Note: the PDK is modified. The flow below ran on ASAP7 with modified .lib files, in which the cells' delays, pin capacitances and power were randomly rescaled. The results are therefore not those of the original ASAP7. The other PDK files (.lef, .gds, wire RC) are unchanged.

File: config.mk
export PLATFORM = asap7
export DESIGN_NAME = reg_read_ctrl
export DESIGN_NICKNAME = d
export VERILOG_FILES = /design/src/rtl/rv32i_de_pkg.sv /design/src/rtl/reg_scoreboard.sv /design/src/rtl/reg_read_ctrl.sv
export SDC_FILE = /design/constraint.sdc
export NUM_CORES = 1
export LEC_CHECK = 0
export ABC_AREA = 1
export BUFFER_PORTS_ARGS = -buffer_cell BUFx2_ASAP7_75t_R
export CAP_MARGIN = 5
export CORE_ASPECT_RATIO = 2
export CORE_UTILIZATION = 54
export CORNER = WC
export DETAILED_ROUTE_END_ITERATION = 8
export HOLD_SLACK_MARGIN = 10.0
export PLACE_DENSITY = 0.83
export REMOVE_ABC_BUFFERS = 1
export SLEW_MARGIN = 20
export SYNTH_ARGS = -nofsm -noshare
export SYNTH_HDL_FRONTEND = slang
export SYNTH_SLANG_ARGS = --single-unit
export WC_NLDM_LIB_FILES = /design/modified/asap7sc7p5t_AO_RVT_SS_nldm_211120.lib /design/modified/asap7sc7p5t_INVBUF_RVT_SS_nldm_220122.lib /design/modified/asap7sc7p5t_OA_RVT_SS_nldm_211120.lib /design/modified/asap7sc7p5t_SIMPLE_RVT_SS_nldm_211120.lib /design/modified/asap7sc7p5t_SEQ_RVT_SS_nldm_220123.lib
File: constraint.sdc
# times in ps, capacitances in fF
create_clock -name clk -period 381 [get_ports clk]
set_input_delay 38.1 -clock clk [delete_from_list [all_inputs] [get_ports clk]]
set_output_delay 38.1 -clock clk [all_outputs]
set_load 5 [all_outputs]
File: src/rtl/rv32i_de_pkg.sv
// Shared types and default widths for the decode-stage operand fetch logic.
package rv32i_de_pkg;

  localparam int DEF_REG_WIDTH  = 32;
  localparam int DEF_ADDR_WIDTH = 4;
  localparam int DEF_INFO_WIDTH = 32;

  function automatic int reg_num(input int addr_width);
    return 1 << addr_width;
  endfunction

  typedef enum logic [2:0] {
    IDLE,
    ISS1,
    ISS2,
    DRAIN,
    OUT
  } rd_state_e;

endpackage

File: src/rtl/reg_scoreboard.sv
// Per-register busy bits for in-flight writebacks, with three combinational lookups.
module reg_scoreboard
  import rv32i_de_pkg::*;
#(
  parameter int ADDR_WIDTH = DEF_ADDR_WIDTH
) (
  input  logic                              clk,
  input  logic                              rst,
  input  logic                              set_en,
  input  logic [ADDR_WIDTH-1:0]             set_idx,
  input  logic                              clr_en,
  input  logic [ADDR_WIDTH-1:0]             clr_idx,
  input  logic [ADDR_WIDTH-1:0]             lk_a_idx,
  input  logic [ADDR_WIDTH-1:0]             lk_b_idx,
  input  logic [ADDR_WIDTH-1:0]             lk_c_idx,
  output logic                              lk_a_busy,
  output logic                              lk_b_busy,
  output logic                              lk_c_busy,
  output logic [reg_num(ADDR_WIDTH)-1:0]    busy
);

  logic [reg_num(ADDR_WIDTH)-1:0] busy_q, busy_d;

  // Set is applied after clear so a new producer wins over a retiring one.
  always_comb begin
    busy_d = busy_q;
    if (clr_en) busy_d[clr_idx] = 1'b0;
    if (set_en) busy_d[set_idx] = 1'b1;
    busy_d[0] = 1'b0;
  end

  always_ff @(posedge clk) begin
    if (rst) busy_q <= '0;
    else     busy_q <= busy_d;
  end

  assign lk_a_busy = busy_q[lk_a_idx];
  assign lk_b_busy = busy_q[lk_b_idx];
  assign lk_c_busy = busy_q[lk_c_idx];
  assign busy      = busy_q;

endmodule

File: src/rtl/reg_read_ctrl.sv
// Operand fetch controller: sequences rs1/rs2 reads over the shared register file
// port, gives writeback priority, and hands operands to execute.
//
// Handshakes: a transfer happens on a cycle where valid & ready are both high;
// valid never depends on ready, and a producer holds payload stable while valid is high.
module reg_read_ctrl
  import rv32i_de_pkg::*;
#(
  parameter int REG_WIDTH  = DEF_REG_WIDTH,
  parameter int ADDR_WIDTH = DEF_ADDR_WIDTH,
  parameter int INFO_WIDTH = DEF_INFO_WIDTH
) (
  input  logic                           clk,
  input  logic                           rst,
  input  logic                           dec_valid,
  output logic                           dec_ready,
  input  logic [ADDR_WIDTH-1:0]          dec_rs1,
  input  logic [ADDR_WIDTH-1:0]          dec_rs2,
  input  logic [ADDR_WIDTH-1:0]          dec_rd,
  input  logic                           dec_rs1_used,
  input  logic                           dec_rs2_used,
  input  logic                           dec_rd_used,
  input  logic [INFO_WIDTH-1:0]          dec_info,
  input  logic                           wb_valid,
  output logic                           wb_ready,
  input  logic [ADDR_WIDTH-1:0]          wb_rd,
  input  logic [REG_WIDTH-1:0]           wb_data,
  output logic                           rf_read_en,
  output logic                           rf_write_en,
  output logic [ADDR_WIDTH-1:0]          rf_addr,
  output logic [REG_WIDTH-1:0]           rf_wr_data,
  input  logic                           rf_rd_data_val,
  input  logic [REG_WIDTH-1:0]           rf_rd_data,
  output logic                           ex_valid,
  input  logic                           ex_ready,
  output logic [REG_WIDTH-1:0]           ex_op1,
  output logic [REG_WIDTH-1:0]           ex_op2,
  output logic [INFO_WIDTH-1:0]          ex_info,
  output rd_state_e                      dbg_state,
  output logic [reg_num(ADDR_WIDTH)-1:0] dbg_busy
);

  rd_state_e             state_q, state_d;
  logic [ADDR_WIDTH-1:0] rs1_q, rs2_q;
  logic                  need1_q, need2_q;
  logic [REG_WIDTH-1:0]  op1_q, op2_q, wr_data_q;
  logic [INFO_WIDTH-1:0] info_q;
  logic                  rd_pend_q, rd_tgt_q, issue_tgt;
  logic                  accept, wb_acc, stall, drained;
  logic                  busy_rs1, busy_rs2, busy_rd;

  assign wb_ready = ~rst;
  assign wb_acc   = wb_valid & ~rst;
  assign accept   = dec_valid & dec_ready;
  assign stall    = (dec_rs1_used & busy_rs1) | (dec_rs2_used & busy_rs2) | (dec_rd_used & busy_rd);
  // A read returning this cycle counts as drained so DRAIN costs only one cycle.
  assign drained  = ~rd_pend_q | rf_rd_data_val;

  reg_scoreboard #(.ADDR_WIDTH(ADDR_WIDTH)) u_sb (
    .clk      (clk),
    .rst      (rst),
    .set_en   (accept & dec_rd_used & (dec_rd != '0)),
    .set_idx  (dec_rd),
    .clr_en   (wb_acc),
    .clr_idx  (wb_rd),
    .lk_a_idx (dec_rs1),
    .lk_b_idx (dec_rs2),
    .lk_c_idx (dec_rd),
    .lk_a_busy(busy_rs1),
    .lk_b_busy(busy_rs2),
    .lk_c_busy(busy_rd),
    .busy     (dbg_busy)
  );

  always_comb begin
    state_d     = state_q;
    dec_ready   = 1'b0;
    ex_valid    = 1'b0;
    rf_read_en  = 1'b0;
    rf_write_en = 1'b0;
    rf_addr     = '0;
    issue_tgt   = 1'b0;
    if (!rst) begin
      rf_write_en = wb_valid & (wb_rd != '0);
      unique case (state_q)
        IDLE: begin
          dec_ready = ~stall;
          if (dec_valid & ~stall) state_d = ISS1;
        end
        // Unneeded reads fall through to the next phase in the same cycle.
        ISS1: begin
          if (need1_q) begin
            if (!wb_valid) begin
              rf_read_en = 1'b1;
              state_d    = need2_q ? ISS2 : DRAIN;
            end
          end else if (need2_q) begin
            if (!wb_valid) begin
              rf_read_en = 1'b1;
              issue_tgt  = 1'b1;
              state_d    = DRAIN;
            end else begin
              state_d = ISS2;
            end
          end else begin
            state_d = OUT;
          end
        end
        ISS2: begin
          if (!wb_valid) begin
            rf_read_en = 1'b1;
            issue_tgt  = 1'b1;
            state_d    = DRAIN;
          end
        end
        DRAIN: begin
          if (drained) state_d = OUT;
        end
        OUT: begin
          ex_valid = 1'b1;
          if (ex_ready) state_d = IDLE;
        end
        default: state_d = IDLE;
      endcase
      if (wb_valid)        rf_addr = wb_rd;
      else if (rf_read_en) rf_addr = issue_tgt ? rs2_q : rs1_q;
    end
  end

  always_ff @(posedge clk) begin
    if (rst) begin
      state_q   <= IDLE;
      rs1_q     <= '0;
      rs2_q     <= '0;
      need1_q   <= 1'b0;
      need2_q   <= 1'b0;
      info_q    <= '0;
      op1_q     <= '0;
      op2_q     <= '0;
      wr_data_q <= '0;
      rd_pend_q <= 1'b0;
      rd_tgt_q  <= 1'b0;
    end else begin
      state_q <= state_d;
      if (wb_valid) wr_data_q <= wb_data;
      if (rf_read_en) begin
        rd_pend_q <= 1'b1;
        rd_tgt_q  <= issue_tgt;
      end else if (rf_rd_data_val) begin
        rd_pend_q <= 1'b0;
      end
      // Returns with no read in flight (e.g. issued before a reset) are dropped.
      if (rd_pend_q && rf_rd_data_val) begin
        if (rd_tgt_q) op2_q <= rf_rd_data;
        else          op1_q <= rf_rd_data;
      end
      if (accept) begin
        rs1_q   <= dec_rs1;
        rs2_q   <= dec_rs2;
        need1_q <= dec_rs1_used & (dec_rs1 != '0);
        need2_q <= dec_rs2_used & (dec_rs2 != '0);
        info_q  <= dec_info;
        op1_q   <= '0;
        op2_q   <= '0;
      end
    end
  end

  assign rf_wr_data = wr_data_q;
  assign ex_op1     = op1_q;
  assign ex_op2     = op2_q;
  assign ex_info    = info_q;
  assign dbg_state  = state_q;

endmodule

File: asap7_excerpts/config.mk
# Some lines of asap7/config.mk
# A value set with ?= is a default, which the design's own settings replace.
export DONT_USE_CELLS          = *x1p*_ASAP7* *xp*_ASAP7*
export DONT_USE_CELLS          += SDF* ICG*
export IO_PLACER_H             ?= M4
export IO_PLACER_V             ?= M5
export MIN_ROUTING_LAYER       ?= M2
export MIN_CLK_ROUTING_LAYER   ?= M4
export MAX_ROUTING_LAYER       ?= M7
File: asap7_excerpts/tech.lef
# Some lines of asap7/lef/asap7_tech_1x_201209.lef
LAYER M1
  TYPE ROUTING ;
  DIRECTION VERTICAL ;
  PITCH 0.036 ;
  WIDTH 0.018 ;
END M1
LAYER M2
  TYPE ROUTING ;
  DIRECTION HORIZONTAL ;
  WIDTH 0.018 ;
  PITCH 0.045 0.036 ;
END M2
LAYER M3
  TYPE ROUTING ;
  DIRECTION VERTICAL ;
  PITCH 0.036 ;
  WIDTH 0.018 ;
END M3
LAYER M4
  TYPE ROUTING ;
  DIRECTION HORIZONTAL ;
  PITCH 0.048 ;
  WIDTH 0.024 ;
END M4
LAYER M5
  TYPE ROUTING ;
  DIRECTION VERTICAL ;
  PITCH 0.048 ;
  WIDTH 0.024 ;
END M5
LAYER M6
  TYPE ROUTING ;
  DIRECTION HORIZONTAL ;
  PITCH 0.064 ;
  WIDTH 0.032 ;
END M6
LAYER M7
  TYPE ROUTING ;
  DIRECTION VERTICAL ;
  PITCH 0.064 ;
  WIDTH 0.032 ;
  TYPE ROUTING ;
  DIRECTION VERTICAL ;
END M7
# Some lines of asap7/lef/asap7sc7p5t_28_R_1x_220121a.lef
SITE asap7sc7p5t
  CLASS CORE ;
  SIZE 0.054 BY 0.270 ;
END asap7sc7p5t
File: asap7_excerpts/setRC.tcl
# Some lines of asap7/setRC.tcl
# Resistance in kohm and capacitance in fF, per um of wire. Final timing uses extracted values instead.
set_layer_rc -layer M2 -resistance 4.62311E-02 -capacitance 1.84542E-01
set_layer_rc -layer M3 -resistance 3.63251E-02 -capacitance 1.53955E-01
set_layer_rc -layer M4 -resistance 2.03083E-02 -capacitance 1.89434E-01
set_layer_rc -layer M5 -resistance 1.93005E-02 -capacitance 1.71593E-01
set_layer_rc -layer M6 -resistance 1.18619E-02 -capacitance 1.76146E-01
set_layer_rc -layer M7 -resistance 1.25311E-02 -capacitance 1.47030E-01
set_wire_rc -signal -resistance 3.23151E-02 -capacitance 1.73323E-01
set_wire_rc -clock -resistance 5.13971E-02 -capacitance 1.44549E-01
File: asap7_excerpts/modified/cells.lib
/* Modified .lib (not the original ASAP7 values) */
/* Excerpt of the modified library that the flow read. Cells: for some kinds of gate, the type with
   the most total area after synthesis of the first run. It also covers part of the worst setup path
   after synthesis of the first run. Some of that path's arcs have their delay table, with only the
   index points near the path's slews and loads. Where several tables fit an arc's edges, the
   slowest sets its delay; tables that set no delay on this path are left out. The other tables are
   samples, cut to their first index points. All files have the units and conditions of the first.
   Other cells, attributes and tables are omitted. */
/* /design/modified/asap7sc7p5t_AO_RVT_SS_nldm_211120.lib (modified) */
library (asap7sc7p5t_AO_RVT_SS_nldm_211120) {
  delay_model : table_lookup;
  capacitive_load_unit (1,ff);
  leakage_power_unit : "1pW";
  time_unit : "1ps";
  voltage_unit : "1V";
  input_threshold_pct_fall : 50;
  input_threshold_pct_rise : 50;
  nom_voltage : 0.63;
  output_threshold_pct_fall : 50;
  output_threshold_pct_rise : 50;
  slew_lower_threshold_pct_fall : 10;
  slew_lower_threshold_pct_rise : 10;
  slew_upper_threshold_pct_fall : 90;
  slew_upper_threshold_pct_rise : 90;
  lu_table_template (delay_template_7x7_x1) {
    variable_1 : input_net_transition;
    variable_2 : total_output_net_capacitance;
  }
  power_lut_template (power_template_7x7_x1) {
    variable_1 : input_transition_time;
    variable_2 : total_output_net_capacitance;
  }
  cell (AO21x1_ASAP7_75t_R) {
    area : 0.08748;
    pin (Y) {
      direction : output;
      function : "(A1 * A2) + (B)";
      timing () {
        related_pin : "B";
        timing_sense : positive_unate;
        timing_type : combinational;
        when : "(!A1 * A2)";
        cell_rise (delay_template_7x7_x1) {
          index_1 ("10, 20, 40, 80");
          index_2 ("0.72, 1.44, 2.88");
          values ( \
            "20.8372, 25.6169, 34.7619", \
            "24.2535, 29.029, 38.2074", \
            "29.7565, 34.5998, 43.7887", \
            "37.4586, 42.3706, 51.6036" \
          );
        }
      }
    }
    pin (A1) {
      direction : input;
      capacitance : 0.524796;
    }
    pin (A2) {
      direction : input;
      capacitance : 0.538817;
    }
    pin (B) {
      direction : input;
      capacitance : 0.539724;
    }
  }
  cell (AO32x1_ASAP7_75t_R) {
    area : 0.11664;
    pin (Y) {
      direction : output;
      function : "(A1 * A2 * A3) + (B1 * B2)";
      timing () {
        related_pin : "A2";
        timing_sense : positive_unate;
        timing_type : combinational;
        when : "(A1 * A3 * B1 * !B2)";
        cell_rise (delay_template_7x7_x1) {
          index_1 ("5, 10, 20");
          index_2 ("0.72, 1.44");
          values ( \
            "31.7018, 37.4317", \
            "33.0088, 38.7368", \
            "35.4765, 41.1978" \
          );
        }
      }
    }
    pin (A1) {
      direction : input;
      capacitance : 0.476318;
    }
    pin (A2) {
      direction : input;
      capacitance : 0.390511;
    }
    pin (A3) {
      direction : input;
      capacitance : 0.439777;
    }
    pin (B1) {
      direction : input;
      capacitance : 0.4237;
    }
    pin (B2) {
      direction : input;
      capacitance : 0.380556;
    }
  }
  cell (AOI21x1_ASAP7_75t_R) {
    area : 0.11664;
    leakage_power () {
      value : 2134.35;
    }
    pin (Y) {
      direction : output;
      function : "(!A1 * !B) + (!A2 * !B)";
      internal_power () {
        related_pin : "B";
        when : "(!A1 * !A2)";
        rise_power (power_template_7x7_x1) {
          index_1 ("5, 10");
          index_2 ("0.36, 0.72");
          values ( \
            "0.242789, 0.245762", \
            "0.238605, 0.240181" \
          );
        }
      }
    }
    pin (A1) {
      direction : input;
      capacitance : 1.05004;
    }
    pin (A2) {
      direction : input;
      capacitance : 0.903059;
    }
    pin (B) {
      direction : input;
      capacitance : 1.08768;
    }
  }
}
/* /design/modified/asap7sc7p5t_INVBUF_RVT_SS_nldm_220122.lib (modified) */
library (asap7sc7p5t_INVBUF_RVT_SS_nldm_211120) {
  lu_table_template (delay_template_7x7_x1) {
    variable_1 : input_net_transition;
    variable_2 : total_output_net_capacitance;
  }
  cell (BUFx2_ASAP7_75t_R) {
    area : 0.0729;
    leakage_power () {
      value : 1829.32;
    }
    pin (Y) {
      direction : output;
      function : "A";
      timing () {
        related_pin : "A";
        timing_sense : positive_unate;
        timing_type : combinational;
        cell_rise (delay_template_7x7_x1) {
          index_1 ("10, 20, 40");
          index_2 ("2.88, 5.76, 11.52");
          values ( \
            "23.4029, 30.4782, 44.3634", \
            "26.0261, 33.1815, 47.0122", \
            "31.077, 38.2391, 52.0076" \
          );
        }
      }
    }
    pin (A) {
      direction : input;
      capacitance : 0.69897;
    }
  }
  cell (INVx1_ASAP7_75t_R) {
    area : 0.04374;
    leakage_power () {
      value : 431.366;
    }
    pin (Y) {
      direction : output;
      function : "!A";
      timing () {
        related_pin : "A";
        timing_sense : negative_unate;
        timing_type : combinational;
        cell_rise (delay_template_7x7_x1) {
          index_1 ("40, 80");
          index_2 ("5.76, 11.52");
          values ( \
            "42.617, 70.8533", \
            "54.3146, 82.6387" \
          );
        }
      }
    }
    pin (A) {
      direction : input;
      capacitance : 0.700307;
    }
  }
}
/* /design/modified/asap7sc7p5t_OA_RVT_SS_nldm_211120.lib (modified) */
library (asap7sc7p5t_OA_RVT_SS_nldm_211120) {
  lu_table_template (delay_template_7x7_x1) {
    variable_1 : input_net_transition;
    variable_2 : total_output_net_capacitance;
  }
  power_lut_template (power_template_7x7_x1) {
    variable_1 : input_transition_time;
    variable_2 : total_output_net_capacitance;
  }
  cell (OA21x2_ASAP7_75t_R) {
    area : 0.10206;
    leakage_power () {
      value : 1672.11;
    }
    pin (Y) {
      direction : output;
      function : "(A1 * B) + (A2 * B)";
      timing () {
        related_pin : "A1";
        timing_sense : positive_unate;
        timing_type : combinational;
        cell_rise (delay_template_7x7_x1) {
          index_1 ("40, 80");
          index_2 ("1.44, 2.88, 5.76");
          values ( \
            "35.0466, 39.8868, 48.3376", \
            "43.7764, 48.7107, 57.2961" \
          );
        }
      }
      internal_power () {
        related_pin : "B";
        when : "(!A1 * A2)";
        rise_power (power_template_7x7_x1) {
          index_1 ("5, 10");
          index_2 ("1.44, 2.88");
          values ( \
            "0.139031, 0.145138", \
            "0.137085, 0.142978" \
          );
        }
      }
    }
    pin (A1) {
      direction : input;
      capacitance : 0.713077;
    }
    pin (A2) {
      direction : input;
      capacitance : 0.754664;
    }
    pin (B) {
      direction : input;
      capacitance : 0.738935;
    }
  }
}
/* /design/modified/asap7sc7p5t_SIMPLE_RVT_SS_nldm_211120.lib (modified) */
library (asap7sc7p5t_SIMPLE_RVT_SS_nldm_211120) {
  lu_table_template (delay_template_7x7_x1) {
    variable_1 : input_net_transition;
    variable_2 : total_output_net_capacitance;
  }
  cell (AND2x4_ASAP7_75t_R) {
    area : 0.1458;
    leakage_power () {
      value : 4065.23;
    }
    pin (Y) {
      direction : output;
      function : "(A * B)";
    }
    pin (A) {
      direction : input;
      capacitance : 0.981397;
    }
    pin (B) {
      direction : input;
      capacitance : 0.942319;
    }
  }
  cell (AND3x1_ASAP7_75t_R) {
    area : 0.08748;
    pin (Y) {
      direction : output;
      function : "(A * B * C)";
      timing () {
        related_pin : "A";
        timing_sense : positive_unate;
        timing_type : combinational;
        cell_rise (delay_template_7x7_x1) {
          index_1 ("80, 160");
          index_2 ("1.44, 2.88, 5.76");
          values ( \
            "41.8038, 49.4839, 63.416", \
            "51.3729, 59.2032, 73.1737" \
          );
        }
      }
    }
    pin (A) {
      direction : input;
      capacitance : 0.565128;
    }
    pin (B) {
      direction : input;
      capacitance : 0.526467;
    }
    pin (C) {
      direction : input;
      capacitance : 0.525653;
    }
  }
  cell (NAND2x1_ASAP7_75t_R) {
    area : 0.08748;
    leakage_power () {
      value : 764.925;
    }
    pin (Y) {
      direction : output;
      function : "(!A) + (!B)";
      timing () {
        related_pin : "A";
        timing_sense : negative_unate;
        timing_type : combinational;
        cell_rise (delay_template_7x7_x1) {
          index_1 ("5, 10, 20");
          index_2 ("0.72, 1.44");
          values ( \
            "12.3789, 16.3041", \
            "13.7386, 17.6975", \
            "16.6642, 20.5991" \
          );
        }
      }
    }
    pin (A) {
      direction : input;
      capacitance : 1.09138;
    }
    pin (B) {
      direction : input;
      capacitance : 1.09084;
    }
  }
  cell (NOR2x1_ASAP7_75t_R) {
    area : 0.08748;
    leakage_power () {
      value : 1541.88;
    }
    pin (Y) {
      direction : output;
      function : "(!A * !B)";
      timing () {
        related_pin : "A";
        timing_sense : negative_unate;
        timing_type : combinational;
        cell_rise (delay_template_7x7_x1) {
          index_1 ("5, 10, 20");
          index_2 ("0.72, 1.44");
          values ( \
            "12.2713, 16.3634", \
            "13.7076, 17.83", \
            "16.1939, 20.3472" \
          );
        }
      }
    }
    pin (A) {
      direction : input;
      capacitance : 1.04363;
    }
    pin (B) {
      direction : input;
      capacitance : 1.06078;
    }
  }
  cell (OR4x1_ASAP7_75t_R) {
    area : 0.10206;
    leakage_power () {
      value : 1249.87;
    }
    pin (Y) {
      direction : output;
      function : "(A) + (B) + (C) + (D)";
      timing () {
        related_pin : "A";
        timing_sense : positive_unate;
        timing_type : combinational;
        cell_rise (delay_template_7x7_x1) {
          index_1 ("5, 10, 20");
          index_2 ("0.72, 1.44, 2.88");
          values ( \
            "19.7199, 24.7117, 34.2751", \
            "21.6369, 26.6297, 36.2451", \
            "25.2538, 30.257, 39.7612" \
          );
        }
      }
    }
    pin (A) {
      direction : input;
      capacitance : 0.775583;
    }
    pin (B) {
      direction : input;
      capacitance : 0.713832;
    }
    pin (C) {
      direction : input;
      capacitance : 0.708194;
    }
    pin (D) {
      direction : input;
      capacitance : 0.734924;
    }
  }
  cell (TIELOx1_ASAP7_75t_R) {
    area : 0.04374;
    leakage_power () {
      value : 1.16192;
    }
    pin (L) {
      direction : output;
      function : "0";
    }
  }
}
/* /design/modified/asap7sc7p5t_SEQ_RVT_SS_nldm_220123.lib (modified) */
library (asap7sc7p5t_SEQ_RVT_SS_nldm_220123) {
  lu_table_template (delay_template_7x7) {
    variable_1 : input_net_transition;
    variable_2 : total_output_net_capacitance;
  }
  power_lut_template (passive_power_template_7x1) {
    variable_1 : input_transition_time;
  }
  cell (DFFHQNx1_ASAP7_75t_R) {
    area : 0.2916;
    leakage_power () {
      value : 2550.07;
    }
    pin (QN) {
      direction : output;
      function : "IQN";
      timing () {
        related_pin : "CLK";
        timing_sense : non_unate;
        timing_type : rising_edge;
        cell_fall (delay_template_7x7) {
          index_1 ("5, 10");
          index_2 ("2.88, 5.76");
          values ( \
            "64.1339, 77.652", \
            "65.4273, 78.9492" \
          );
        }
      }
    }
    pin (CLK) {
      direction : input;
      capacitance : 0.553831;
      internal_power () {
        when : "(!D * !QN)";
        fall_power (passive_power_template_7x1) {
          index_1 ("5, 10");
          values ( \
            "0.744648, 0.741178" \
          );
        }
      }
    }
    pin (D) {
      direction : input;
      capacitance : 0.65066;
    }
    ff (IQN,IQNN) {
      clocked_on : "CLK";
      next_state : "!D";
    }
  }
}
(results with the modified .lib)
### Word-level counts from Yosys, hierarchy flattened

Index checks and enable logic that the tools add are counted.
Widths: inputs -> output; s select.

| cells by class | value |
|---|---|
| shift operators | 0 |
| mux-type cells | 42 |
| $lt $le $gt $ge | 6 |
| div/mod/pow operators | 0 |
| add/sub/neg operators | 0 |
| reduce and logical (&&, ||, !) cells | 13 |
| bitwise gates (word level) | 21 |
| multipliers | 0 |
| equality and inequality tests | 9 |

Operator list:

| operator | number |
|---|---|
| $mux 16 | 2 |
| $mux 1 | 21 |
| $mux 3 | 7 |
| $lt 4x5->1 const B | 4 |
| $and 16x16->16 | 1 |
| $mux 4 | 4 |
| $not 16->16 | 1 |
| $or 16x16->16 | 1 |
| $reduce_bool 4->1 | 4 |
| $pmux 3 s5 | 1 |
| $bmux 1 s4 | 3 |
| $and 1x1->1 | 11 |
| $demux 1 s4 | 2 |
| $ge 4x1->1 const B | 2 |
| $ne 2x2->1 const B | 4 |
| $eq 3x2->1 const B | 2 |
| $reduce_and 5->1 | 1 |
| $not 1->1 | 4 |
| $pmux 1 s2 | 2 |
| $reduce_and 2->1 | 2 |
| $eq 3x1->1 const B | 1 |
| $eq 3x3->1 const B | 1 |
| $logic_and 1x1->1 | 3 |
| $logic_not 3->1 | 1 |
| other kinds (4) | 6 |

| word-level totals | value |
|---|---|
| latch bits | 0 |
| flip-flop bits (word level) | 159 |
| output and inout bits | 156 |
| memories | 0 |
| logic and storage cells | 104 |
| bits in read-only memories | 0 |
| memory bits (writable) | 0 |

### Logic depth before layout (Yosys ltp)

Gate-level depths: netlist of the first run.

| depth | value |
|---|---|
| depth in word-level cells | 12 |
| mapped depth | 14 |

### By module

A second synthesis of the first run with hierarchy kept.

| unflattened totals | value |
|---|---|
| cells, all modules | 976 |
| area, all modules | 117.150 µm² |

Modules (own cells, without submodules):

| module | times used | area each (µm²) | cells an instance |
|---|---|---|---|
| reg_read_ctrl | 1 | 95.120 | 768 |
| reg_scoreboard | 1 | 22.030 | 208 |

### Worst setup path before layout of the first run

OpenSTA, ideal clock, no wires.

| timing path | value |
|---|---|
| kind | register -> output |
| start | register state_q[0], in the netlist dbg_state[0] |
| end | output rf_addr[0] |
| stages on the path, launching flop included | 9 |
| required time | 342.9 ps |
| buffers on the path | 2 |
| arrival | 362.6 ps |
| setup slack | -19.7 ps |
| cells stage by stage | DFFHQNx1 -> INVx1 -> AND3x1 -> AND4x1 -> AO21x1 -> BUFx2 -> OA21x2 -> AO32x1 -> BUFx2 |

| between the ends | value |
|---|---|
| cells in the longest elaborated chain, start to end | 7 |
| elaborated cells on any way between the ends | 10 |
| classes of those cells | 2 x eq/ne; 8 x mux |

Ends and longest elaborated chain:

| element | line | text |
|---|---|---|
| start: declaration | reg_read_ctrl.sv:43 | `rd_state_e state_q, state_d;` |
| start signal: assignment | reg_read_ctrl.sv:144 | `state_q <= state_d;` |
| $eq 3x2->1 or $eq 3x1->1 (tied branches) | reg_read_ctrl.sv:85 | `unique case (state_q)` |
| $pmux 1 s2 | reg_read_ctrl.sv:85 |  |
| $mux 1 | reg_read_ctrl.sv:83 | `if (!rst) begin` |
| $mux 4 | reg_read_ctrl.sv:126 | `else if (rf_read_en) rf_addr = issue_tgt ? rs2_q : rs1_q;` |
| $mux 4 (*) | reg_read_ctrl.sv:126 |  |
| $mux 4 (*) | reg_read_ctrl.sv:125 | `if (wb_valid) rf_addr = wb_rd;` |
| $mux 4 (*) | reg_read_ctrl.sv:83 |  |
| end: declaration | reg_read_ctrl.sv:30 | `output logic [ADDR_WIDTH-1:0] rf_addr,` |

Every way passes the cells marked *; elsewhere a longest branch is shown, timed or not. The select of a mux whose other input is x is not followed.

### Worst setup path in the final report of the first run

| timing path | value |
|---|---|
| start | register state_q[0], in the netlist dbg_state[0] |
| end | output rf_addr[1] |

Same word-level chain as after synthesis.

### The excerpt's cells in the synthesized netlist of the first run

Instances and area:

| cell | number | area (µm²) |
|---|---|---|
| DFFHQNx1 | 158 | 46.073 |
| OA21x2 | 110 | 11.227 |
| AOI21x1 | 79 | 9.215 |
| INVx1 | 208 | 9.098 |
| AO21x1 | 86 | 7.523 |
| NOR2x1 | 83 | 7.261 |
| AND2x4 | 41 | 5.978 |
| NAND2x1 | 44 | 3.849 |
| BUFx2 | 39 | 2.843 |
| AND3x1 | 18 | 1.575 |
| OR4x1 | 2 | 0.204 |
| AO32x1 | 1 | 0.117 |
| TIELOx1 | 1 | 0.044 |
| types not in the excerpt (16) | 131 | 15.630 |
| total | 1001 | 120.635 |

### Slew, load and delay along the worst setup path after synthesis of the first run

OpenSTA, ideal clock, no wires.

| start of the path | value |
|---|---|
| kind | register -> output |
| clock arrival at the launching flip-flop | 0.0 ps |

Arcs:

| cell | arc | edge in and out | input transition (ps) | output load (fF) | cell delay (ps) | arrival at the output (ps) |
|---|---|---|---|---|---|---|
| DFFHQNx1 | CLK to QN | rise to fall | 0.0 | 4.35 | 69.7 | 69.7 |
| INVx1 | A to Y | fall to rise | 48.7 | 7.36 | 53.0 | 122.8 |
| AND3x1 | A to Y | rise to rise | 85.2 | 1.60 | 43.3 | 166.0 |
| AND4x1 | A to Y | rise to rise | 24.8 | 1.60 | 37.7 | 203.7 |
| AO21x1 | B to Y | rise to rise | 26.5 | 0.70 | 25.9 | 229.6 |
| BUFx2 | A to Y | rise to rise | 18.1 | 7.30 | 36.4 | 266.0 |
| OA21x2 | A1 to Y | rise to rise | 42.2 | 0.39 | 32.0 | 298.0 |
| AO32x1 | A2 to Y | rise to rise | 10.6 | 0.70 | 33.0 | 331.0 |
| BUFx2 | A to Y | rise to rise | 21.4 | 5.00 | 31.7 | 362.6 |

| end of the path | value |
|---|---|
| arrival | 362.6 ps |
| required time | 342.9 ps |
| setup slack | -19.7 ps |

(results with the modified .lib)
==> metrics.md, run 1 <==
| Metric | Value |
|---|---|
| Crit path required time | 343 ps |
| # diodes | 0 |
| Clock root buffer master | BUFx4 |
| Wire per inst | a little over 2 um |
| Post-synthesis compound-gate area fraction | 25.8% |
| Max clock buf depth | 2 |
| Netlist cell types | 29 |
| Core ar. | 219 um2 |
| Setup Slack @ Placement | -27.0 ps |
| Syn. warnings | 1 |
| Max Cap Viol | 0 |
| Clk_skew | 8.55 ps |
| Worst slew pin tran | 200 ps |
| Cell count of the worst hold path | 6 |
| First-pass DRT Iterations | 4 |
| RSZ-0062 raised after global routing | yes |
| CTS buffer count | 17 |
| Placer congestion estimate | around 0.56 |
| Clk slew on worst S/H paths | 21 ps |
| M2 WL | 1080 um |
| CTS tree | done |
| Final worst-path cycle share | 120% |
| M4 wire len | approximately 310 um |
| DP Area | 144 um2 |
| Post-Syn Instances | 1001 |
| TritonCTS Sinks | 158 |
| Port Buffers | 275 |
| Cell-internal power | around 1.2 mW |
| Routed WL | about 3500 um |
| CP endpoint kind | output port |
| Sequential share of power | ~45% |
| Area share of xor/xnor cells in the synthesized design | 0% |
| Final #Nets | 1697 |
| Die area | roughly 290 um2 |
| Setup TNS | -1444 ps |
| Failing checks | negative setup slack |
| Post-route cell area | 177 um2 |
| Sw frac | 25.3% |
| Total net switching power | 405 uW |
| Share of cells above drive strength 1 | 55.4% |
| R2R cell count | 14 |
| Clock Latency Late Sink | 103 ps |
| First-pass GRT wire length | 5270 um |
| Syn-to-layout area delta | 46.5% |
| Worst Min Path Start | dec_info[31] |
| Post-route insts no fill | 1742 |
| Clock Power Share | approximately 28% |
| Num rows | between 70 and 80 |
| Hpwl dp | 2160 um |
| WHS Endpoint | ex_info[31] |
| Area leader, netlist | DFFHQNx1 |
| Die Y | 23.1 um |
| Tmin final | 458 ps |
| Slew Viols, Final | 0 |
| Power Density | 9080 nW/um2 |
| Status | complete, but fails checks |
| Via/cell ratio | between 6 and 7 |
| Starting DRT DRC Count | 148 |
| Hold Violations, Final | 0 |
| Reg-to-reg endpoint | rs1_q[1] |
| Critical path arrival | 420 ps |
| Critical-path maximum fanout | 5 |
| Area of the mapped netlist | 121 um2 |
| DRC | 0 |
| Flops & latches, synth | about 160 |
| # setup viols final | 89 |
| Static Leakage | 2520 nW |
| M3 wire length | 1930 um |
| Crit path kind | flop to output port |
| Final WS setup | -77.5 ps |
| Multi-input combinational cell area | roughly 60 um2 |
| Post-layout util | 80.7% |
| Hold Crit Class | primary input to flop |
| DR vias | 10781 |
| Synth top area share | 38.2% |
| Post-synthesis simple-gate area fraction | a little under a quarter |
| Fmax | about 2.2 GHz |
| Dpl cells | 1419 |
| Largest family of logic cells by synthesized area | compound AO/OA/AOI/OAI gates |
| Gr usage total | 14.1% |
| Logic gate share of total power | between 20% and 30% |
| Largest net degree at the start of global routing | 65 |
| Total Power | 1.60 mW |
| Fill cells | just under 900 |
| Initial Util | 55.1% |
| Ranking of synthesized cells by area | DFFHQNx1 38%, OA21x2 9.3%, AOI21x1 7.6%, INVx1 7.5%, AO21x1 6.2% |
| Register area share after synthesis | 38.2% |
| Grt total ovfl | 0 |
| Max-slew headroom | 37.6% |
| Highest ir drop seen on vdd | 6.15 mV |
| Worst R2R Start | u_sb.busy[3] |
| Ports | 277 |
| Vias in the first global route | 10663 |
| Register-to-Register Setup Slack | -23 ps |
| H-tree depth | 4 |
| Syn Area/Cell | 0.121 um2 |
| Adder-Cell Fraction of Synth Area | 0% |
| FF/Latch Area | 46.1 um2 |
| Hold WS | 16.5 ps |
| DIE WIDTH | 12.6 um |
| Startpoint Class | flop |
| Antenna Violating Nets Remaining | 0 |
power by group through the flow:
stage          Sequential, mW  Combinational, mW  Clock (mW)
6_report                0.721              0.442       0.441
5_1_grt                 0.721              0.456       0.455
4_1_cts                 0.721              0.410       0.442
3_5_place_dp            0.740              0.318           0
3_3_place_gp            0.739              0.316           0
2_1_floorplan           0.742              0.208           0
area by class of cell:
type | instances | share of cell area (%)
Multi-Input combinational cell | 567 | 34.1
Tie cell | 1 | 0.0247
Tap cell | 154 | 2.54
Clock buffer | 21 | 2.35
Timing Repair Buffer | 615 | 28.7
Sequential cell | 158 | 26.1
Clock inverter | 10 | 0.643
Inverter | 216 | 5.59
logic make-up after synthesis:
family | Yosys count
compound gates | 301
buf+inv | 275
simple gates | 266
flops | 158
other cells | 1
cell usage after synthesis (all sizes together):
master,instances
AND2,92
AND3,18
AND4,4
AO21,88
AO32,1
AOI21,79
AOI22,2
BUF,59
DFFHQN,158
INV,216
NAND2,44
NAND3,17
NOR2,88
OA21,110
OAI21,18
OAI22,3
OR2,1
OR4,2
TIELO,1
layout by cell type (no fill, tap or decap), drive strengths merged:
master / count
AND4: 4
OR4: 2
AO32: 1
NAND3: 17
OAI22: 3
AND2: 92
CKINVDC: 1
AOI22: 2
BUF: 636
AO21: 88
OR2: 1
NAND2: 44
OA21: 110
OAI21: 18
DFFHQN: 158
NOR2: 88
INV: 225
TIELO: 1
AOI21: 79
AND3: 18
critical path, stage by stage, from the launching register on:
cell and delay (ps):
DFFHQNx1 58, INVx1 18, AND3x2 35, AND4x1 35, AO21x1 34, BUFx3 32, NOR2x1 15, AO21x1 39
OAI22x1 20, BUFx3 30
flip-flops by register name, indices dropped and copies added (netlist names):
name,count
dbg_state,3
ex_op2,32
u_sb.busy,15
ex_info,32
rd_tgt_q,1
need2_q,1
rs1_q,4
rd_pend_q,1
ex_op1,32
need1_q,1
rs2_q,4
rf_wr_data,32
worst max-delay path by stage:
stage                               end         start  slack (ps)  cells past startpoint
after floorplan                 need1_q           rst        -855                      5
final                        rf_addr[1]  dbg_state[0]         -77                      9
after global placement          need1_q    dec_rs2[0]         -28                     12
after detailed placement  u_sb.busy[15]    dec_rs2[0]         -27                     12
after CTS                    rf_addr[1]  dbg_state[0]         -75                      9
after global routing         rf_addr[1]  dbg_state[0]         -94                      9
per-layer routing:
layer	part of all wire, %	track usage (%)	up-vias
M5	5.6	5.53	0
M6	0	0	0
M2	31	25.3	5641
M4	8.8	4.15	176
M3	55	32.8	726
M1	-	-	4238
M7	0	0	-
repair_timing:
item                                   CTS  global route
resized for setup                       69            54
endpoints found under the hold margin  137             6
cloned                                  12             7
hold buffers                           234             6
setup endpoints to repair               95           126
pin swaps                               18            21
setup buffers                           33             4
No activity file was read; power rests on OpenSTA's default activity.
==> run 2, diff against run 1 <==
--- a/config.mk
+++ b/config.mk
@@ -9,11 +9,10 @@
 export BUFFER_PORTS_ARGS = -buffer_cell BUFx2_ASAP7_75t_R
 export CAP_MARGIN = 5
 export CORE_ASPECT_RATIO = 2
-export CORE_UTILIZATION = 54
+export CORE_UTILIZATION = 35
 export CORNER = WC
 export DETAILED_ROUTE_END_ITERATION = 8
 export HOLD_SLACK_MARGIN = 10.0
-export PLACE_DENSITY = 0.83
 export REMOVE_ABC_BUFFERS = 1
 export SLEW_MARGIN = 20
 export SYNTH_ARGS = -nofsm -noshare
==> constraint.sdc (replaced) <==
# times in ps, capacitances in fF
create_clock -name clk -period 381 [get_ports clk]
set_input_delay 57.15 -clock clk [delete_from_list [all_inputs] [get_ports clk]]
set_output_delay 57.15 -clock clk [all_outputs]
set_load 5 [all_outputs]
(results with the modified .lib)
==> run 2 against run 1 <==
Against the previous run: the run still ends with negative setup slack unresolved; die area is 47% higher; critical path depth unchanged; total power rose by 7.9%; clock skew is 1.5 ps higher; cell area is 2.2% lower; global-route usage is 4.9 points lower; combinational power down 3%; sequential share of layout area grew 0.58 points; flip-flop and latch count stayed put; worst hold slack got worse by 2.6 ps; count of clock-buffer cells in the layout is 1 lower; routed wire length down 6.3%.
==> metrics.md, run 2 (same netlist as run 1, synthesis figures left out) <==
| Metric | Value |
|---|---|
| Post-route cell area | 173 um2 (-2.2%) |
| RSZ-0062 raised after global routing | yes |
| WHS Endpoint | ex_info[18] |
| First-pass GRT wire length | 4910 um (-6.9%) |
| CTS tree | done |
| Max-slew headroom | 38.9% (+1.3 points) |
| H-tree depth | 4 (unchanged) |
| Num rows | 96 (+25%) |
| Final #Nets | 1569 (-7.5%) |
| Top Layer Used | M5 |
| Critical-path maximum fanout | 5 (unchanged) |
| Highest ir drop seen on vdd | 4.52 mV (-26%) |
| Commonest non-fill, non-tap cells in the layout | 417 x BUFx2, 203 x INVx1, 158 x DFFHQNx1 |
| Die area | 427 um2 (+47%) |
| M3 wire length | 1760 um (-8.5%) |
| Syn-to-layout area delta | 43.3% |
| Die Y | 28.3 um (+22%) |
| Fill cells | 1741 (+99%) |
| Worst R2R Start | u_sb.busy[15] |
| Worst Min Path Start | dec_info[18] |
| Placer congestion estimate | 0.562 (about the same) |
| Post-layout util | 51.0% (-30 points) |
| Largest net degree at the start of global routing | 65 (unchanged) |
| Routed WL | 3290 um (-6.3%) |
| Gr usage total | 9.22% (-4.9 points) |
| Crit path required time | 324 ps (-19 ps) |
| Startpoint Class | flop |
| Clk_skew | 10.1 ps (+1.51 ps) |
| Core ar. | 339 um2 (+55%) |
| Max clock buf depth | 2 (unchanged) |
| Port Buffers | 275 (unchanged) |
| M4 wire len | 304 um (-1.9%) |
| Hold WS | 13.9 ps (-2.58 ps) |
| Hold Crit Class | primary input to flop |
| Vias in the first global route | 9372 (-12%) |
| CTS buffer count | 17 (unchanged) |
| Register-to-Register Setup Slack | -30 ps (-7 ps) |
| Initial Util | 35.6% (-19 points) |
| # setup viols final | 121 (+36%) |
| Grt total ovfl | 0 (unchanged) |
| First-pass DRT Iterations | 4 (unchanged) |
| Fmax | 2.16 GHz (-0.97%) |
| Final worst-path cycle share | 122% (+1.2 points) |
| Antenna Violating Nets Remaining | 0 (unchanged) |
| DIE WIDTH | 15.1 um (+20%) |
| DP Area | 146 um2 (+1.9%) |
| Status | complete, but fails checks |
| # diodes | 0 (unchanged) |
| Share of cells above drive strength 1 | 52.3% (-3.1 points) |
| Static Leakage | 2460 nW (-2.4%) |
| R2R cell count | 13 (-1) |
| Wire per inst | 1.99 um (-1.2%) |
| DR vias | 9566 (-11%) |
| Worst slew pin tran | 195 ps (-4.25 ps) |
| Reg-to-reg endpoint | ex_op2[19] |
| Most common cell after layout, fill and taps aside | BUFx2 |
| Power Density | 10000 nW/um2 (+10%) |
| Clk slew on worst S/H paths | 15 ps (-6 ps) |
| TritonCTS Sinks | 158 (unchanged) |
| Hpwl dp | 2430 um (+13%) |
| Failing checks | negative setup slack |
| Crit path kind | flop to output port |
| Clock Latency Late Sink | 96 ps (-7 ps) |
| Hold Violations, Final | 0 (unchanged) |
| Final WS setup | -82.0 ps (-4.49 ps) |
| DRC | 0 (unchanged) |
| M2 WL | 1090 um (+1.4%) |
| Starting DRT DRC Count | 111 (-25%) |
| Tmin final | 463 ps (+4.49 ps) |
| Slew Viols, Final | 0 (unchanged) |
| CP endpoint kind | output port |
| Ports | 277 (unchanged) |
| Max Cap Viol | 0 (unchanged) |
| Clock root buffer master | BUFx8 |
| Cell count of the worst hold path | 4 (-2) |
| Via/cell ratio | 5.79 (-6.4%) |
| Critical path arrival | 406 ps (-15 ps) |
[run 2: cell types whose count changed in the layout (fill, tap and decap cells not counted), sizes merged]
cell,change
BUF,-129
INV,+1
[run 2: critical path, cell delays in order, from the launching register on]
cell and delay (ps):
DFFHQNx1 59, INVx1 18, AND3x2 35, AND4x1 36, AO21x2 34, BUFx6f 24
NOR2x1 12, AO21x1 37, OAI22x1 22, BUFx3 32
[run 2: layer usage]
metal	vias up	GRT usage [%]
M1	3971	-
M2	5011	16.6
M3	473	21.1
M4	111	3.74
M5	0	3.05
M6	0	0
M7	-	0
[run 2: worst max-delay path by stage]
stage | start | end | slack [ps] | depth (start not counted)
2_1_floorplan | rst | need1_q | -874 | 5
3_3_place_gp | dec_rs2[0] | u_sb.busy[15] | -49 | 12
3_5_place_dp | dec_rs2[0] | u_sb.busy[15] | -50 | 12
4_1_cts | dbg_state[0] | rf_addr[2] | -84 | 9
5_1_grt | dbg_state[0] | rf_addr[2] | -92 | 9
6_report | dbg_state[0] | rf_addr[1] | -82 | 9
[run 2: repair_timing]
action | 4_1_cts | 5_1_grt
hold buffers | 96 | 1
endpoints found under the setup margin | 94 | 125
pin swaps | 35 | 20
setup buffers | 16 | 13
cloned | 14 | 4
hold endpoints to repair | 74 | 1
resized for setup | 110 | 43
[run 2: power by group]
part	switching (mW)	internal, mW	leakage [nW]	total [mW]
clock network	0.214	0.367	134	0.581
logic	0.206	0.219	1990	0.427
registers	0.0105	0.713	335	0.723
total	0.430	1.30	2460	1.73
[run 2: area by class of cell]
cell class                      instances  area, um2  share of cell area (%)
Sequential cell                       158       46.1                    26.7
Multi-Input combinational cell        567       61.6                    35.6
Clock inverter                         11       1.21                   0.700
Tie cell                                1     0.0437                  0.0253
Tap cell                              192       5.60                    3.24
Timing Repair Buffer                  487       42.6                    24.6
Clock buffer                           20       5.89                    3.41
Inverter                              216       9.86                    5.70
[run 2: per-stage QoR]
stage | power, mW | setup TNS (ps) | instances | worst slack (ps)
2_1_floorplan | 0.949 | -82502 | 942 | -874
3_3_place_gp | 1.06 | -4334 | 1480 | -49.2
3_5_place_dp | 1.06 | -4464 | 1480 | -50.3
4_1_cts | 1.72 | -1664 | 1637 | -84.5
5_1_grt | 1.76 | -4317 | 1652 | -92.5
6_report | 1.73 | -2649 | 1652 | -82.0
==> run 3, diff against run 2 <==
--- a/config.mk
+++ b/config.mk
@@ -5,7 +5,6 @@
 export SDC_FILE = /design/constraint.sdc
 export NUM_CORES = 1
 export LEC_CHECK = 0
-export ABC_AREA = 1
 export BUFFER_PORTS_ARGS = -buffer_cell BUFx2_ASAP7_75t_R
 export CAP_MARGIN = 5
 export CORE_ASPECT_RATIO = 2
(results with the modified .lib)
==> run 3 against run 2 <==
Against the previous run: the flow still finishes with violations (negative setup slack); via count is 0.99% lower; die area is 10% lower; flip-flop and latch count stayed put; non-clock buffer count is 4 higher; cell count is 9.6% lower; clock skew is 2.9 ps higher; total power is 8.8% lower; cell area is 11% lower; area after synthesis is 11% lower; clock power is 2% higher.
==> metrics.md, run 3 <==
| Metric | Value |
|---|---|
| CP endpoint | dec_ready |
| Num rows | 91 (-5.2%) |
| Syn. warnings | 1 (unchanged) |
| Critical path's largest stage delay | 74 ps (+15 ps) |
| Fmax | 1.92 GHz (-11%) |
| Netlist cell types | 30 (+3.4%) |
| Status | complete, but fails checks |
| Static Leakage | 1920 nW (-22%) |
| Startpoint Class | flop |
| Hold Violations, Final | 0 (unchanged) |
| Critical-path maximum fanout | 4 (-1) |
| CP cell instances | INVx1 > AO21x1 > AO33x2 > OA21x2 > BUFx6f > OR4x2 > NOR2x1 > BUFx3 |
| Die area | 383 um2 (-10%) |
| Post-route cell area | 154 um2 (-11%) |
| CTS tree | done |
| Clock Latency Late Sink | 99 ps (+3 ps) |
| Die Y | 26.7 um (-5.5%) |
| Post-Syn Instances | 856 (-14%) |
| Crit path kind | flop to output port |
| Count leader, synth | INVx1 |
| Clock root buffer master | BUFx8 |
| Max-slew headroom | 17.8% (-21 points) |
| Share of cells above drive strength 1 | 55.2% (+2.9 points) |
| Tmin final | 522 ps (+59.1 ps) |
| Most common cell after layout, fill and taps aside | BUFx2 |
| Worst R2R Start | u_sb.busy[3] |
| Ys async rst share | 0% (unchanged) |
| Multi-input combinational cell area | 47.8 um2 (-22%) |
| Via/cell ratio | 6.34 (+9.6%) |
| Final worst-path cycle share | 137% (+16 points) |
| Worst slew pin tran | 263 ps (+67.6 ps) |
| Clk slew on worst S/H paths | 18 ps (+3 ps) |
| # diodes | 0 (unchanged) |
| Final WS setup | -141 ps (-59.1 ps) |
| Hpwl dp | 2260 um (-6.8%) |
| Commonest cells post-synth | 168 x INVx1, 158 x DFFHQNx1, 154 x OA211x2 |
| RSZ-0062 raised after global routing | yes |
| Ranking of synthesized cells by area | DFFHQNx1 43%, OA211x2 17%, NAND2x1 11%, INVx1 6.9%, AO21x1 4.0% |
| Flops & latches, synth | 158 (unchanged) |
| DR vias | 9471 (-0.99%) |
| Syn Area/Cell | 0.125 um2 (+3.6%) |
| Register area share after synthesis | 43.1% (+4.9 points) |
| Final #Nets | 1419 (-9.6%) |
| Clk_skew | 13.0 ps (+2.91 ps) |
| Setup TNS | -14558 ps (-11909 ps) |
| Routed WL | 3120 um (-5.3%) |
| Fill cells | 1618 (-7.1%) |
| Post-layout util | 50.9% (-0.093 points) |
| Synth top area share | 43.1% (+4.9 points) |
| Initial Util | 35.3% (-0.29 points) |
| First-pass GRT wire length | 4710 um (-4.1%) |
| Post-route insts no fill | 1493 (-9.6%) |
| CP Launch Point | u_sb.busy[3] |
| Antenna Violating Nets Remaining | 0 (unchanged) |
| Most used flip-flop cell after synthesis | DFFHQNx1 |
| R2R cell count | 13 (unchanged) |
| Area leader, netlist | DFFHQNx1 |
| Gr usage total | 9.85% (+0.63 points) |
| Failing checks | negative setup slack |
| Register-to-Register Setup Slack | -133 ps (-102 ps) |
| Hold Crit Class | primary input to flop |
| Highest ir drop seen on vdd | 3.98 mV (-12%) |
| TritonCTS Sinks | 158 (unchanged) |
| Wire per inst | 2.09 um (+4.8%) |
| Syn-to-layout area delta | 44.2% |
| Starting DRT DRC Count | 239 (+120%) |
| Max Cap Viol | 0 (unchanged) |
| Critical path arrival | 465 ps (+59 ps) |
| H-tree depth | 4 (unchanged) |
| Area of the mapped netlist | 107 um2 (-11%) |
| CTS buffer count | 17 (unchanged) |
| Largest net degree at the start of global routing | 65 (unchanged) |
| Slew Viols, Final | 0 (unchanged) |
| Power Density | 10200 nW/um2 (+2.3%) |
| Dpl cells | 1329 (-10%) |
| DP Area | 134 um2 (-8.2%) |
| # setup viols final | 128 (+5.8%) |
| Vias in the first global route | 9131 (-2.6%) |
| Reg-to-reg endpoint | ex_op1[23] |
| Ports | 277 (unchanged) |
| DIE WIDTH | 14.4 um (-5.1%) |
| Grt total ovfl | 0 (unchanged) |
| First-pass DRT Iterations | 3 (-1) |
| Setup Slack @ Placement | -71.8 ps (-21.5 ps) |
| CP endpoint kind | output port |
| FF/Latch Area | 46.1 um2 (unchanged) |
| Commonest non-fill, non-tap cells in the layout | 427 x BUFx2, 166 x INVx1, 158 x DFFHQNx1 |
| Placer congestion estimate | 0.604 (+7.5%) |
| Slowest-stage cell, CP | DFFHQNx1 |
| Crit path required time | 324 ps (about the same) |
| Max clock buf depth | 2 (unchanged) |
| Core ar. | 303 um2 (-11%) |
| DRC | 0 (unchanged) |
| Port Buffers | 275 (unchanged) |
[run 3: cell count changes after synthesis, sizes merged, moves of 48 or more]
cell	change
AND2	-80
OA21	-96
OA211	+154
INV	-48
NAND2	+96
AOI21	-74
NOR2	-77
[run 3: critical path, delay by kind of cell (launching register included)]
| kind | cells | cell delay (ps) |
|---|---|---|
| compound gates | 3 | 129 |
| simple gates | 2 | 90 |
| flops | 1 | 74 |
| buf+inv | 3 | 70 |
[run 3: timing repair]
action	CTS	global route
resized for setup	59	14
pin swaps	105	29
endpoints found under the setup margin	128	129
hold buffers	98	0
cloned	13	0
endpoints found under the hold margin	130	0
setup buffers	24	5
[run 3: cell type report]
| cell class | instances | area share [%] |
|---|---|---|
| Timing Repair Buffer | 491 | 25.8 |
| Tie cell | 1 | 0.0284 |
| Multi-Input combinational cell | 461 | 31.0 |
| Clock buffer | 20 | 3.80 |
| Inverter | 168 | 4.80 |
| Clock inverter | 12 | 1.21 |
| Tap cell | 182 | 3.44 |
| Sequential cell | 158 | 29.9 |
[run 3: report_power, final]
part           internal (mW)  leakage (nW)  switching [mW]
clock network          0.370           136           0.225
logic                  0.147          1450           0.133
registers              0.691           335          0.0119
total                   1.21          1920           0.370
[run 3: metal layers]
layer	vias up	wire, um	global-route usage, %
M7	-	0	0
M6	0	0	0
M5	0	180	4.17
M4	186	260	3.43
M3	566	1630	21.8
M2	4978	1050	18.4
M1	3741	-	-
[run 3: stage by stage]
step	power (mW)	hold WS (ps)
floorplan	0.859	54.7
global placement	0.956	90.3
detailed placement	0.956	91.9
CTS	1.58	15.6
global route	1.61	15.4
finish	1.58	20.2
[run 3: worst min path at each step]
stage	start	to	slack [ps]	cells after the start
global placement	dbg_state[0]	dbg_state[0]	90	2
global route	dec_info[1]	ex_info[1]	15	3
detailed placement	rd_pend_q	rd_pend_q	92	2
finish	dec_info[16]	ex_info[16]	20	3
CTS	dec_rs1[0]	rs1_q[0]	16	2
floorplan	rst	dbg_state[0]	55	1
[run 3: cells by family (layout without fill, tap and decap cells)]
logic type	after synthesis	count (layout)	synth area share (%)
other	1	1	0.0409
flip-flops	158	158	43.1
AND/OR/NAND/NOR	204	204	17.2
buffers and inverters	237	691	12.6
AO/OA/AOI/OAI	256	257	27.0
